**config.mk**
```make
export PLATFORM = asap7
export DESIGN_NAME = add_sub_fu
export DESIGN_NICKNAME = d
export VERILOG_FILES = /design/src/rtl/add_sub_fu.sv
export SDC_FILE = /design/constraint.sdc
export NUM_CORES = 1
export LEC_CHECK = 0
export ABC_AREA = 1
export BUFFER_PORTS_ARGS = -buffer_cell BUFx2_ASAP7_75t_R
export CAP_MARGIN = 20
export CORE_ASPECT_RATIO = 0.5
export CORE_MARGIN = 1
export CORE_UTILIZATION = 64
export CORNER = TC
export CTS_BUF_LIST = BUFx16f_ASAP7_75t_R
export CTS_CLUSTER_DIAMETER = 8
export DETAILED_ROUTE_END_ITERATION = 12
export PLACE_DENSITY = 0.88
export SYNTH_ARGS = -nofsm -noshare
export SYNTH_HDL_FRONTEND = slang
export SYNTH_SLANG_ARGS = --single-unit
```
**constraint.sdc**
```tcl
# times in ps, capacitances in fF
create_clock -name clk -period 760 [get_ports clk]
set_input_delay 114 -clock clk [delete_from_list [all_inputs] [get_ports clk]]
set_output_delay 114 -clock clk [all_outputs]
set_load 2 [all_outputs]
```
**src/rtl/add_sub_fu.sv**
```systemverilog
// Pipelined add/sub functional unit: doubling (prefix) CLA in stage 0, LAT delay stages, CDB request/grant.
// Optional signed-overflow flag per stage and cdb_ovf port when ADDSUB_OVF_FLAG_EN is defined.

// 32-bit carry-lookahead adder with log-depth doubling of group generate/propagate.
module doublingCLA_32 (
  input  logic [31:0] a,
  input  logic [31:0] b,
  input  logic        cin,
  output logic [31:0] sum,
  output logic        cout
);

  logic [31:0] p0;
  logic [31:0] g;
  logic [31:0] p;
  logic [31:0] gn;
  logic [31:0] pn;
  logic [31:0] carry;

  always_comb begin
    p0    = a ^ b;
    g     = a & b;
    // Fold the carry-in into bit 0 so g[i] becomes the carry out of bit i.
    g[0]  = g[0] | (p0[0] & cin);
    p     = p0;
    gn    = g;
    pn    = p;
    for (int d = 1; d < 32; d = d * 2) begin
      gn = g;
      pn = p;
      for (int i = 0; i < 32; i++) begin
        if (i >= d) begin
          gn[i] = g[i] | (p[i] & g[i-d]);
          pn[i] = p[i] & p[i-d];
        end
      end
      g = gn;
      p = pn;
    end
    carry = {g[30:0], cin};
    sum   = p0 ^ carry;
    cout  = g[31];
  end

endmodule

module add_sub_fu #(
  parameter int WIDTH = 32,
  parameter int TAG_W = 4,
  parameter int LAT   = 2
) (
  input  logic             clk,
  input  logic             rst,
  input  logic             in_valid,
  output logic             in_ready,
  input  logic             in_op,
  input  logic [WIDTH-1:0] in_a,
  input  logic [WIDTH-1:0] in_b,
  input  logic [TAG_W-1:0] in_tag,
  input  logic             flush,
  output logic             cdb_req,
  input  logic             cdb_grant,
  output logic [TAG_W-1:0] cdb_tag,
  output logic [WIDTH-1:0] cdb_data,
  output logic             cdb_cout,
`ifdef ADDSUB_OVF_FLAG_EN
  output logic             cdb_ovf,
`endif
  output logic             busy
);

  // Handshakes: an op moves on an edge where valid & ready are both high.
  // Upstream holds its payload while in_valid & ~in_ready; a result moves to the
  // CDB on the edge where cdb_req & cdb_grant, and cdb_* stay stable until then.

  logic [LAT-1:0]   v;
  logic [TAG_W-1:0] tag_q  [LAT];
  logic [WIDTH-1:0] data_q [LAT];
  logic [LAT-1:0]   cout_q;
`ifdef ADDSUB_OVF_FLAG_EN
  logic [LAT-1:0]   ovf_q;
  logic             ovf_s0;
`endif

  logic             stall;
  logic             accept;
  logic [WIDTH-1:0] b_eff;
  logic [WIDTH-1:0] sum;
  logic             cla_cout;

  // Subtraction is A + ~B + 1, with the +1 supplied as the carry-in.
  assign b_eff = in_op ? ~in_b : in_b;

  doublingCLA_32 u_cla (
    .a    (in_a),
    .b    (b_eff),
    .cin  (in_op),
    .sum  (sum),
    .cout (cla_cout)
  );

`ifdef ADDSUB_OVF_FLAG_EN
  assign ovf_s0 = (in_a[WIDTH-1] == b_eff[WIDTH-1]) & (sum[WIDTH-1] != in_a[WIDTH-1]);
`endif

  assign stall    = v[LAT-1] & ~cdb_grant;
  assign in_ready = ~stall & ~flush;
  assign accept   = in_valid & in_ready;
  assign busy     = |v;

  assign cdb_req  = v[LAT-1];
  assign cdb_tag  = tag_q[LAT-1];
  assign cdb_data = data_q[LAT-1];
  assign cdb_cout = cout_q[LAT-1];
`ifdef ADDSUB_OVF_FLAG_EN
  assign cdb_ovf  = ovf_q[LAT-1];
`endif

  always_ff @(posedge clk or posedge rst) begin
    if (rst) begin
      v      <= '0;
      cout_q <= '0;
`ifdef ADDSUB_OVF_FLAG_EN
      ovf_q  <= '0;
`endif
      for (int i = 0; i < LAT; i++) begin
        tag_q[i]  <= '0;
        data_q[i] <= '0;
      end
    end else begin
      if (flush) begin
        v <= '0;
      end else if (!stall) begin
        v[0] <= accept;
        for (int i = 1; i < LAT; i++) begin
          v[i] <= v[i-1];
        end
      end
      // Payload only loads behind a valid bit, so an idle output keeps its last value.
      if (!stall && !flush) begin
        if (accept) begin
          tag_q[0]  <= in_tag;
          data_q[0] <= sum;
          cout_q[0] <= cla_cout;
`ifdef ADDSUB_OVF_FLAG_EN
          ovf_q[0]  <= ovf_s0;
`endif
        end
        for (int i = 1; i < LAT; i++) begin
          if (v[i-1]) begin
            tag_q[i]  <= tag_q[i-1];
            data_q[i] <= data_q[i-1];
            cout_q[i] <= cout_q[i-1];
`ifdef ADDSUB_OVF_FLAG_EN
            ovf_q[i]  <= ovf_q[i-1];
`endif
          end
        end
      end
    end
  end

endmodule
```
==> Word level (Yosys, flattened, before mapping) <==
Cells that the tools add are included.
{ "totals": {"in_bits": 74, "ff_bits": 76, "out_inout_bits": 40, "wordCells": 385} }
{ "classes": {"muxes": 3, "bitwise_logic": 368, "n_reduce_logical": 6, "n_eq_ne": 1} }
{ "ops": {"columns": ["operator", "count"], "rows": [
  ["$and A1 B1 Y1", 231],
  ["$or A1 B1 Y1", 130],
  ["$xor A32 B32 Y32", 2],
  ["$and A32 B32 Y32", 1],
  ["$mux W32", 1],
  ["$not A32 Y32", 1],
  ["$mux W2", 2],
  ["$reduce_and A2 Y1", 2],
  ["$not A1 Y1", 3],
  ["$logic_not A1 Y1", 2],
  ["$ne A2 B2 Y1 const B", 1],
  ["$reduce_or A2 Y1", 1],
  ["$logic_and A1 B1 Y1", 1]
]} }

==> Logic depth before layout (Yosys ltp) <==
Gate-level depths: netlist (run 1).
{ "depth": {"depth_word": 15, "ltp_mapped": 14, "mapped_depth_nobuf": 13} }

==> Hierarchy <==
A second synthesis (run 1) with hierarchy kept.
{ "hier_totals": {"cells_unflattened": 911, "area_unflattened_um2": 121.043} }
{ "by_module_without_submodules": {"columns": ["mod", "area_per_inst_um2", "cells_per_inst", "seq_area_each_um2", "n_inst"], "rows": [
  ["add_sub_fu", 76.283, 491, 28.810, 1],
  ["doublingCLA_32", 44.761, 420, 0.000, 1]
]} }

==> Least setup slack after synthesis (run 1) <==
No wires, ideal clock.
{ "synth_timing": {"path_kind": "in2reg", "start": "in in_op", "end": "reg data_q[56] (netlist name)", "arrival_time_ps": 412.1, "n_path_buf": 2, "slack_ps": 323.6, "setup_time_ps": 24.3, "path_stages": 13, "required_time_ps": 735.7, "cell_sequence": "BUFx12f > BUFx6f > XOR2x2 > FAx1 > INVx1 > NAND3x1 > OAI21x1 > NAND2x1 > NAND2x1 > NAND2x2 > NAND2x2 > XOR2x1 > AOI21x1"} }
{ "synth_between": {"elab_chain_len": 13, "word_cells_on_any_way": 71, "cone_classes": "mux: 1; bitwise: 70"} }
{ "synth_lines": {"columns": ["element", "line_no", "text"], "rows": [
  ["start: declaration", "56", "input logic in_op,"],
  ["$mux W32", "92", "assign b_eff = in_op ? ~in_b : in_b;"],
  ["$xor A32 B32 Y32", "21", "p0 = a ^ b;"],
  ["$and A1 B1 Y1", "24", "g[0] = g[0] | (p0[0] & cin);"],
  ["$or A1 B1 Y1", "24", null],
  ["$and A1 B1 Y1", "33", "gn[i] = g[i] | (p[i] & g[i-d]);"],
  ["$or A1 B1 Y1", "33", null],
  ["$and A1 B1 Y1", "33", null],
  ["$or A1 B1 Y1", "33", null],
  ["$and A1 B1 Y1", "33", null],
  ["$or A1 B1 Y1", "33", null],
  ["$and A1 B1 Y1", "33", null],
  ["$or A1 B1 Y1", "33", null],
  ["$xor A32 B32 Y32 *", "41", "sum = p0 ^ carry;"],
  ["end signal: indexed assignment", "152", "data_q[i] <= data_q[i-1];"],
  ["end: declaration", "78", "logic [WIDTH-1:0] data_q [LAT];"]
]} }
Mark *: on every way between the ends. The rest lies on a longest branch, timed or not.
A chain may end at the register's enable or synchronous reset.

==> Worst setup path after layout (run 1) <==
{ "layout_timing": {"start": "in cdb_grant", "end": "reg tag_q (netlist bit cdb_tag[0])"} }
{ "layout_between": {"elab_chain_len": 5} }
{ "layout_lines": {"columns": ["element", "line_no", "text"], "rows": [
  ["start: declaration", "62", "input logic cdb_grant,"],
  ["$not A1 Y1", "106", "assign stall = v[LAT-1] & ~cdb_grant;"],
  ["$and A1 B1 Y1", "106", null],
  ["$logic_not A1 Y1", "140", "if (!stall && !flush) begin"],
  ["$logic_and A1 B1 Y1", "140", null],
  ["$reduce_and A2 Y1 (no line)", null, null],
  ["end signal: indexed assignment", "151", "tag_q[i] <= tag_q[i-1];"],
  ["end: declaration", "77", "logic [TAG_W-1:0] tag_q [LAT];"]
]} }
No other way between the ends.

==> results of run 1 <==
flip-flops by register name, summed over array words and instances (netlist names):
| name | count |
|---|---|
| cdb_data | 32 |
| data_q | 32 |
| cdb_tag | 4 |
| tag_q | 4 |
| cout_q | 2 |
| v | 2 |
cells in the final DEF (no fill, tap or decap), types with 3 or more instances in the layout:
cell type,instances
AND2x2,8
AND3x1,11
AO21x1,47
AOI21x1,61
BUFx16f,9
BUFx2,113
BUFx3,3
DFFASRHQNx1,76
INVx1,127
INVx2,11
NAND2x1,106
NAND2x2,22
NAND3x1,5
NOR2x1,102
NOR2x2,20
NOR3x1,5
OA21x2,25
OAI21x1,87
TIEHIx1,76
XNOR2x2,27
XOR2x1,15
XOR2x2,63
worst paths after layout:
kind / end / depth (start not counted) / slack (ps) / startpoint
max: cdb_tag[0] / 7 / 258 / cdb_grant
min: cout_q[0] / 1 / 67 / cout_q[0]
max reg2reg: cdb_tag[0] / 6 / 265 / v[1]
min reg2reg: cout_q[0] / 1 / 67 / cout_q[0]
max in group asynchronous: data_q[45] / 3 / 567 / rst
min in group asynchronous: cdb_data[8] / 3 / 124 / rst
critical path: stages:
cell and delay, ps:
BUFx2 15, NOR2x1 16, NOR2x1 70, AND2x2 125, INVx1 122, NOR2x1 26, AO21x1 21
synthesized netlist by cell type (all sizes together):
master	instances	area, um2
NAND3	5	0.8019
FA	1	0.2041
TIEHI	1	0.04374
BUF	56	4.724
AND2	10	0.9914
OA21	25	2.552
AOI22	1	0.1458
AO21	48	4.214
OAI21	87	10.15
NOR2	122	11.84
XOR2	78	12.73
XNOR2	27	4.330
NAND2	128	12.48
NOR3	5	0.8019
OA211	2	0.2333
OR3	2	0.1750
INV	134	5.978
DFFASRHQN	76	28.81
AOI21	61	7.115
AND3	11	0.9623
layer usage:
metal  up-vias  GRT usage  routed length [um]
M1        2898          -                   -
M3         489     0.1932                 859
M7           -          0                   0
M4          61    0.03080                 293
M5           0    0.02421                  57
M6           0          0                   0
M2        3914     0.2974                 789
through the flow:
stage	instance area, um2	setup slack (ps)
2_1_floorplan	112.6	323.6
3_3_place_gp	118.3	235.3
3_5_place_dp	118.3	223.0
4_1_cts	121.6	268.2
5_1_grt	121.6	240.7
6_report	121.6	257.9
cells by family (layout without fill, tap and decap cells):
family	Yosys count	in the layout	synth area share
DFF	76	76	0.2636
and+or+nand+nor	283	283	0.2567
AOI/OAI and AO/OA	224	224	0.2233
other	1	76	0.0004003
xor gates and xnor gates	105	105	0.1561
buffers and inverters	190	266	0.09793
adders and majority gates	1	1	0.001868
power groups by stage:
stage / Sequential [W] / Clock [W] / Combinational (W)
6_report: 0.000167 / 0.000133 / 0.000267
5_1_grt: 0.000168 / 0.000138 / 0.000281
4_1_cts: 0.000167 / 0.000134 / 0.000268
3_5_place_dp: 0.000168 / 0 / 0.000267
3_3_place_gp: 0.000168 / 0 / 0.000263
2_1_floorplan: 0.000166 / 0 / 0.000233
area by class of cell:
class | instances | area (um2) | share of cell area
multi-input combinational | 613 | 69.72 | 0.5734
inverter | 134 | 5.992 | 0.04928
timing repair buffer | 116 | 8.500 | 0.06990
tie | 76 | 3.324 | 0.02734
sequential | 76 | 28.81 | 0.2369
clock buffer | 9 | 2.887 | 0.02374
clock inverter | 7 | 0.4374 | 0.003597
tap | 66 | 1.925 | 0.01583
==> flow_metrics.env, run 1 <==
export IMPL_cts_buffers_inserted=9
export IMPL_hold_ws_ps=66.63
export IMPL_skew_ps=4.159
export IMPL_syn_inst=880
export IMPL_pwr_share_seq=0.294
export IMPL_dieHeight_um=11.24
export IMPL_io_buffers=113
export IMPL_worst_pin_slew_ps=250.6
export IMPL_ir_drop_mv=2.502
export IMPL_vias=7362
export IMPL_grt_pass1_wl_mm=3.297
export IMPL_ctsLongestPathBuffers=2
export IMPL_drtIter0Drc=117
export IMPL_period_share=0.6607
export IMPL_dp_cells=1081
export IMPL_fill_cells=891
export IMPL_grt_pass1_vias=6910
export IMPL_drive_gt1_frac=0.2997
export IMPL_drc=0
export IMPL_finalSetupTns_ps=0
export IMPL_arrival_ps=527
export IMPL_nNetsFinal=1101
export IMPL_routed_wl_mm=1.999
export IMPL_slew_violations=0
export IMPL_antenna_cells=0
export IMPL_place_congestion=0.5975
export IMPL_ant_nets=0
export IMPL_yosysSeqAreaShare=0.2636
export IMPL_syn_area_um2=109.3
export IMPL_clk_pin_slew_ps=12
export IMPL_sw_frac_of_total=0.3896
export IMPL_core_area_um2=164.1
export IMPL_htree_levels=3
export IMPL_post_cts_setup_buffers=0
export IMPL_post_cts_resized=0
export IMPL_grt_use_total=0.1109
export IMPL_clock_latency_ps=47
export IMPL_synth_cell_type_count=28
export IMPL_grt_ovfl_total=0
export IMPL_dp_hpwl_mm=1.722
export IMPL_synth_seq_cells=76
export IMPL_cts_sinks=76
export IMPL_path_max_fanout=48
export IMPL_status="finished clean"
export IMPL_die_w_um=20.48
export IMPL_avgRoutedWirePerCell_um=1.822
export IMPL_cp_required_ps=785
export IMPL_crit_path_start_kind="input pin"
export IMPL_core_rowCount=33
export IMPL_utilization=0.7411
export IMPL_grt_max_degree=77
export IMPL_vias_per_cell=6.711
export IMPL_drtPass1Iterations=4
export IMPL_syn_avg_cell_area_um2=0.1242
export IMPL_rsz0062_at_grt="false"
export IMPL_final_setup_viol_count=0
export IMPL_hold_class="flop to flop"
export IMPL_power_frac_comb=0.471
export IMPL_io_pins=114
export IMPL_fin_crit_ps=502.1
export IMPL_start_util=0.6660
export IMPL_slew_headroom=0.2169
export IMPL_p_sw_w=0.0002207
export IMPL_maxCapViolations=0
export IMPL_fmax_ghz=1.992
export IMPL_powerDensity_nw_per_um2=4659
export IMPL_hold_viol=0
export IMPL_instances_no_fill=1097
export IMPL_area_growth_pct=11.27
export IMPL_worstSetupPathType="input pin to flop"
export IMPL_dieArea_um2=230.2
export IMPL_cts_hold_fix_buffers=0
export IMPL_p_total_w=0.0005665
export IMPL_p_leak_nw=80.76
export IMPL_yosys_warnings=1
export IMPL_clockRootBuffer="BUFx16f"
export IMPL_p_clk_frac=0.235
export IMPL_p_int_w=0.0003457
export IMPL_worstSetupEndpointType="flop"
export IMPL_cts_tree="done"
Note: power is estimated with default switching activity, not from simulation.
==> run 2: changes to the inputs <==
ABC_AREA = 0   (was 1)
CORE_UTILIZATION = 54   (was 64)
PLACE_DENSITY = 0.79   (was 0.88)
clock period = 400 ps   (was 760 ps; I/O delays follow)
==> run 2 against run 1 <==
Against the previous run: routed wire length grew 11%; sequential cell count unchanged; worst setup slack got worse by 220 ps; core utilization fell by 11 points; non-clock buffer count rose by 45; critical path type unchanged; largest power group unchanged.
==> flow_metrics.env, run 2 <==
export IMPL_synth_top_area_share=0.2739
export IMPL_crit_path_start_kind="input pin"
export IMPL_post_synth_top_area_cell="DFFASRHQNx1"
export IMPL_die_w_um=21.74
export IMPL_layout_commonest_cell="BUFx2"
export IMPL_drtIter0Drc=228
export IMPL_path_max_fanout=14
export IMPL_crit_chain="BUFx2 > INVx2 > BUFx6f > OA211x2 > OA21x2 > AO21x1 > AO32x1 > AO21x1 > AO221x1 > OR4x1 > OA211x2"
export IMPL_post_cts_setup_buffers=0
export IMPL_hold_ws_ps=36.90
export IMPL_cts_buffers_inserted=9
export IMPL_ant_nets=0
export IMPL_place_congestion=0.5799
export IMPL_power_frac_comb=0.413
export IMPL_core_rowCount=36
export IMPL_dp_hpwl_mm=1.820
export IMPL_start_util=0.5490
export IMPL_fin_crit_ps=359.8
export IMPL_clockRootBuffer="BUFx16f"
export IMPL_yosysSeqAreaShare=0.2739
export IMPL_vias_per_cell=7.438
export IMPL_dieArea_um2=258.0
export IMPL_yosys_warnings=1
export IMPL_nNetsFinal=1080
export IMPL_syn_inst=827
export IMPL_min_path_cells=2
export IMPL_htree_levels=3
export IMPL_ctsLongestPathBuffers=2
export IMPL_p_leak_nw=86.55
export IMPL_fmax_ghz=2.779
export IMPL_status="finished clean"
export IMPL_hold_class="input pin to flop"
export IMPL_clock_latency_ps=49
export IMPL_grt_pass1_vias=7257
export IMPL_cts_hold_fix_buffers=0
export IMPL_ys_flop_type="DFFASRHQNx1"
export IMPL_pwr_share_seq=0.323
export IMPL_synthTopCellsByArea="DFFASRHQNx1 (27%), XNOR2x2 (10%), AO21x1 (8.2%)"
export IMPL_powerDensity_nw_per_um2=8538
export IMPL_slew_violations=0
export IMPL_slowest_stage="OR4x1"
export IMPL_regToRegStartpoint="v[1]"
export IMPL_p_sw_w=0.0003661
export IMPL_grt_max_degree=44
export IMPL_ir_drop_mv=3.742
export IMPL_core_area_um2=191.6
export IMPL_synth_cell_type_count=40
export IMPL_min_delay_start="in_tag[3]"
export IMPL_utilization=0.6361
export IMPL_routed_wl_mm=2.222
export IMPL_post_cts_resized=0
export IMPL_hold_viol=0
export IMPL_async_flop_share=1.000
export IMPL_post_synth_top_count_cell="AO21x1"
export IMPL_syn_area_um2=105.2
export IMPL_worst_pin_slew_ps=148.3
export IMPL_period_share=0.8996
export IMPL_io_buffers=113
export IMPL_rsz0062_at_grt="false"
export IMPL_hold_path_end="tag_q[7]"
export IMPL_max_stage_delay_ps=38
export IMPL_cts_tree="done"
export IMPL_grt_pass1_wl_mm=3.550
export IMPL_vias=8048
export IMPL_worstSetupEndpointType="flop"
export IMPL_final_seq_area_um2=28.81
export IMPL_cp_required_ps=439
export IMPL_avgRoutedWirePerCell_um=2.054
export IMPL_sw_frac_of_total=0.3519
export IMPL_slew_headroom=0.5366
export IMPL_syn_avg_cell_area_um2=0.1272
export IMPL_arrival_ps=399
export IMPL_r2r_end="data_q[32]"
export IMPL_drive_gt1_frac=0.3861
export IMPL_ff2ff_path_depth=6
export IMPL_cts_sinks=76
export IMPL_netlist_top_cells_count="AO21x1 (99), INVx1 (83), DFFASRHQNx1 (76)"
export IMPL_area_growth_pct=15.86
export IMPL_io_pins=114
export IMPL_synth_seq_cells=76
export IMPL_antenna_cells=0
export IMPL_p_int_w=0.0006742
export IMPL_dieHeight_um=11.87
export IMPL_maxCapViolations=0
export IMPL_final_cell_mix="BUFx2 (113), AO21x1 (99), INVx1 (82)"
export IMPL_drtPass1Iterations=4
export IMPL_final_setup_viol_count=0
export IMPL_p_clk_frac=0.264
export IMPL_fill_cells=1024
export IMPL_drc=0
export IMPL_grt_ovfl_total=0
export IMPL_skew_ps=3.988
export IMPL_grt_use_total=0.1052
export IMPL_worstSetupPathType="input pin to flop"
export IMPL_clk_pin_slew_ps=12
export IMPL_r2r_setup_slack_ps=85
export IMPL_multiInputGateArea_um2=67.00
==> run 2: changes by cell type after synthesis, sizes merged, moves of 19 or more <==
cell / delta
AND2: +64
INV: -50
AO21: +54
AO221: +42
XNOR2: +48
NAND2: -93
NOR2: -83
OAI21: -76
XOR2: -64
AND3: +45
AOI21: -19
==> run 2: cell families (layout without fill, tap and decap cells) <==
family | Yosys count | count (layout) | synth area share
AOI/OAI and AO/OA | 268 | 268 | 0.2899
xor gates and xnor gates | 89 | 89 | 0.1371
adders and majority gates | 8 | 8 | 0.01067
buffers and inverters | 153 | 261 | 0.08872
DFF | 76 | 76 | 0.2739
other | 1 | 76 | 0.0004159
and+or+nand+nor | 232 | 232 | 0.1993
==> run 2: worst max-delay path by stage <==
stage,slack [ps],cells after the start,endpoint,start
3_3_place_gp,2,11,data_q[61],in_op
6_report,40,11,data_q[61],in_op
5_1_grt,36,12,data_q[60],in_op
2_1_floorplan,-36,14,data_q[62],in_op
4_1_cts,46,11,data_q[51],in_op
3_5_place_dp,-0.03,11,data_q[61],in_op
==> run 2: cell type report <==
cell class | count | area share
flip-flops and latches | 76 | 0.2364
well taps | 72 | 0.01723
inverters | 84 | 0.03039
clock buffers | 9 | 0.02369
repair buffers | 161 | 0.1059
multi-input cells | 597 | 0.5498
clock inverters | 7 | 0.009332
tie cells | 76 | 0.02728
==> run 2: worst max-delay path, delay by kind of cell <==
family                 cells  cell delay [ps]
AO/OA/AOI/OAI              7              223
AND/OR/NAND/NOR            1               38
buffers and inverters      3               72
==> run 2: layer usage <==
metal	GRT usage	part of all wire	wire, um
M2	0.2700	0.42	941
M3	0.1959	0.45	992
M4	0.02556	0.099	220
M5	0.02191	0.030	67
M6	0	0	0
M7	0	0	0
==> run 2: power groups by stage <==
stage	clock network (W)	logic, W	registers, W
after floorplan	0	0.000350	0.000331
after global placement	0	0.000422	0.000339
after detailed placement	0	0.000427	0.000340
after CTS	0.000276	0.000428	0.000336
after global routing	0.000283	0.000449	0.000340
final	0.000275	0.000429	0.000336
==> run 2: through the flow <==
stage / total power [W] / worst slack [ps] / cells / TNS, ps / instance area, um2
3_5_place_dp: 0.0007671 / -0.03342 / 1066 / -0.03342 / 117.8
4_1_cts: 0.001041 / 45.74 / 1082 / 0 / 121.9
5_1_grt: 0.001072 / 36.24 / 1082 / 0 / 121.9
3_3_place_gp: 0.0007615 / 1.519 / 1066 / 0 / 117.8
2_1_floorplan: 0.0006812 / -35.64 / 902 / -171.5 / 109.0
6_report: 0.001040 / 40.16 / 1082 / 0 / 121.9
==> run 3: changes to the inputs <==
BUFFER_PORTS_ARGS = not set   (was -buffer_cell BUFx2_ASAP7_75t_R)
CORE_UTILIZATION = 58   (was 54)
DONT_BUFFER_PORTS = 1   (was not set)
PLACE_DENSITY = 0.78   (was 0.79)
==> run 3 against run 2 <==
Against the previous run: clock power down 5%; largest power group unchanged; register-to-register slack got worse by 16 ps; routed wire length fell by 1.6%; global-route usage increased by 0.34 points; die area shrank 6.0%; fmax rose by 4.3%; sequential power is essentially flat; first-iteration DRC count is 3.9% higher; non-clock buffer count down 148; cell area shrank 10%; critical path type unchanged.
==> flow_metrics.env, run 3 (synthesis results as in run 2) <==
export IMPL_final_setup_viol_count=0
export IMPL_ctsLongestPathBuffers=2
export IMPL_core_rowCount=34
export IMPL_hold_class="input pin to flop"
export IMPL_slew_headroom=0.4381
export IMPL_p_leak_nw=73.73
export IMPL_layout_commonest_cell="AO21x1"
export IMPL_dieArea_um2=242.5
export IMPL_period_share=0.8623
export IMPL_finalSetupTns_ps=0
export IMPL_path_max_fanout=75
export IMPL_fill_cells=946
export IMPL_vias_per_cell=8.113
export IMPL_fin_crit_ps=344.9
export IMPL_r2r_setup_slack_ps=69
export IMPL_status="finished clean"
export IMPL_multiInputGateArea_um2=67.00
export IMPL_min_delay_start="in_tag[2]"
export IMPL_slew_violations=0
export IMPL_cts_buffers_inserted=9
export IMPL_avgRoutedWirePerCell_um=2.352
export IMPL_utilization=0.6281
export IMPL_hold_ws_ps=21.76
export IMPL_cts_tree="done"
export IMPL_fmax_ghz=2.899
export IMPL_io_pins=114
export IMPL_instances_no_fill=930
export IMPL_clockRootBuffer="BUFx16f"
export IMPL_grt_ovfl_total=0
export IMPL_final_cell_mix="AO21x1 (99), INVx1 (82), DFFASRHQNx1 (76), TIEHIx1 (76), AND2x2 (73)"
export IMPL_ant_nets=0
export IMPL_min_path_cells=1
export IMPL_clk_pin_slew_ps=11
export IMPL_post_route_worst_setup_slack_ps=55.09
export IMPL_rsz0062_at_grt="false"
export IMPL_grt_max_degree=76
export IMPL_skew_ps=3.426
export IMPL_worstSetupPathType="input pin to flop"
export IMPL_drtIter0Drc=237
export IMPL_die_w_um=21.04
export IMPL_drc=0
export IMPL_ir_drop_mv=4.624
export IMPL_start_util=0.6028
export IMPL_drive_gt1_frac=0.2807
export IMPL_cp_required_ps=426
export IMPL_dp_cells=914
export IMPL_htree_levels=3
export IMPL_post_cts_setup_buffers=0
export IMPL_pre_cts_ws_ps=13.74
export IMPL_nNetsFinal=932
export IMPL_crit_path_start_kind="input pin"
export IMPL_worstSetupEndpointType="flop"
export IMPL_powerDensity_nw_per_um2=8617
export IMPL_drtPass1Iterations=4
export IMPL_regToRegStartpoint="v[1]"
export IMPL_grt_pass1_vias=6682
export IMPL_dieHeight_um=11.52
export IMPL_post_cts_resized=0
export IMPL_area_growth_pct=4.200
export IMPL_grt_pass1_wl_mm=3.429
export IMPL_hold_viol=0
export IMPL_cts_hold_fix_buffers=0
export IMPL_routed_wl_mm=2.187
export IMPL_r2r_end="data_q[57]"
export IMPL_clock_latency_ps=48
export IMPL_core_area_um2=174.5
export IMPL_arrival_ps=371
export IMPL_hold_path_end="tag_q[6]"
export IMPL_cts_sinks=76
export IMPL_place_congestion=0.5863
export IMPL_final_seq_area_um2=28.81
export IMPL_worst_pin_slew_ps=179.8
export IMPL_grt_use_total=0.1086
export IMPL_antenna_cells=0
export IMPL_vias=7545
export IMPL_io_buffers=0
export IMPL_dp_hpwl_mm=1.747
export IMPL_maxCapViolations=0
export IMPL_ff2ff_path_depth=6
[run 3: report_power, final]
group	total (W)	leakage, nW	switching (W)	internal, W
logic	0.000345	54.6	0.000174	0.000171
clock network	0.000261	5.17	0.000100	0.000161
registers	0.000338	13.9	0.0000490	0.000289
total	0.000944	73.7	0.000324	0.000621
[run 3: critical path: stages]
cell and delay (ps):
INVx2 25, OAI21x1 23, FAx1 28, BUFx3 29, OAI22x1 20, AO32x1 41
AO21x2 33, AO22x2 26, AND4x1 35, OR3x1 20, AO31x2 21
[run 3: area by class of cell]
class	instances	area share
multi-input combinational	597	0.6113
timing repair buffer	13	0.01250
tap	68	0.01809
inverter	84	0.03379
tie	76	0.03033
clock buffer	9	0.02634
clock inverter	7	0.004789
sequential	76	0.2629
[run 3: worst max path at each step]
stage	from	endpoint	depth (start not counted)
after floorplan	in_op	data_q[62]	14
after global placement	in_op	data_q[62]	11
after detailed placement	in_op	data_q[60]	11
after CTS	in_op	data_q[60]	11
after global routing	in_op	data_q[60]	11
final	in_op	data_q[60]	11
[run 3: routing by layer]
metal,GRT usage,up-vias,routed length [um],part of all wire
M4,0.03755,68,298,0.14
M6,0,0,0,0
M7,0,-,0,0
M2,0.2931,4143,909,0.42
M5,0.02839,0,78,0.036
M3,0.1797,530,901,0.41
M1,-,2804,-,-
[run 3: metrics by stage]
stage               power [W]  cell area [um2]
CTS                 0.0009447            109.6
floorplan           0.0006812            109.0
finish              0.0009444            109.6
detailed placement  0.0006851            106.2
global route        0.0009734            109.6
global placement    0.0006801            106.2
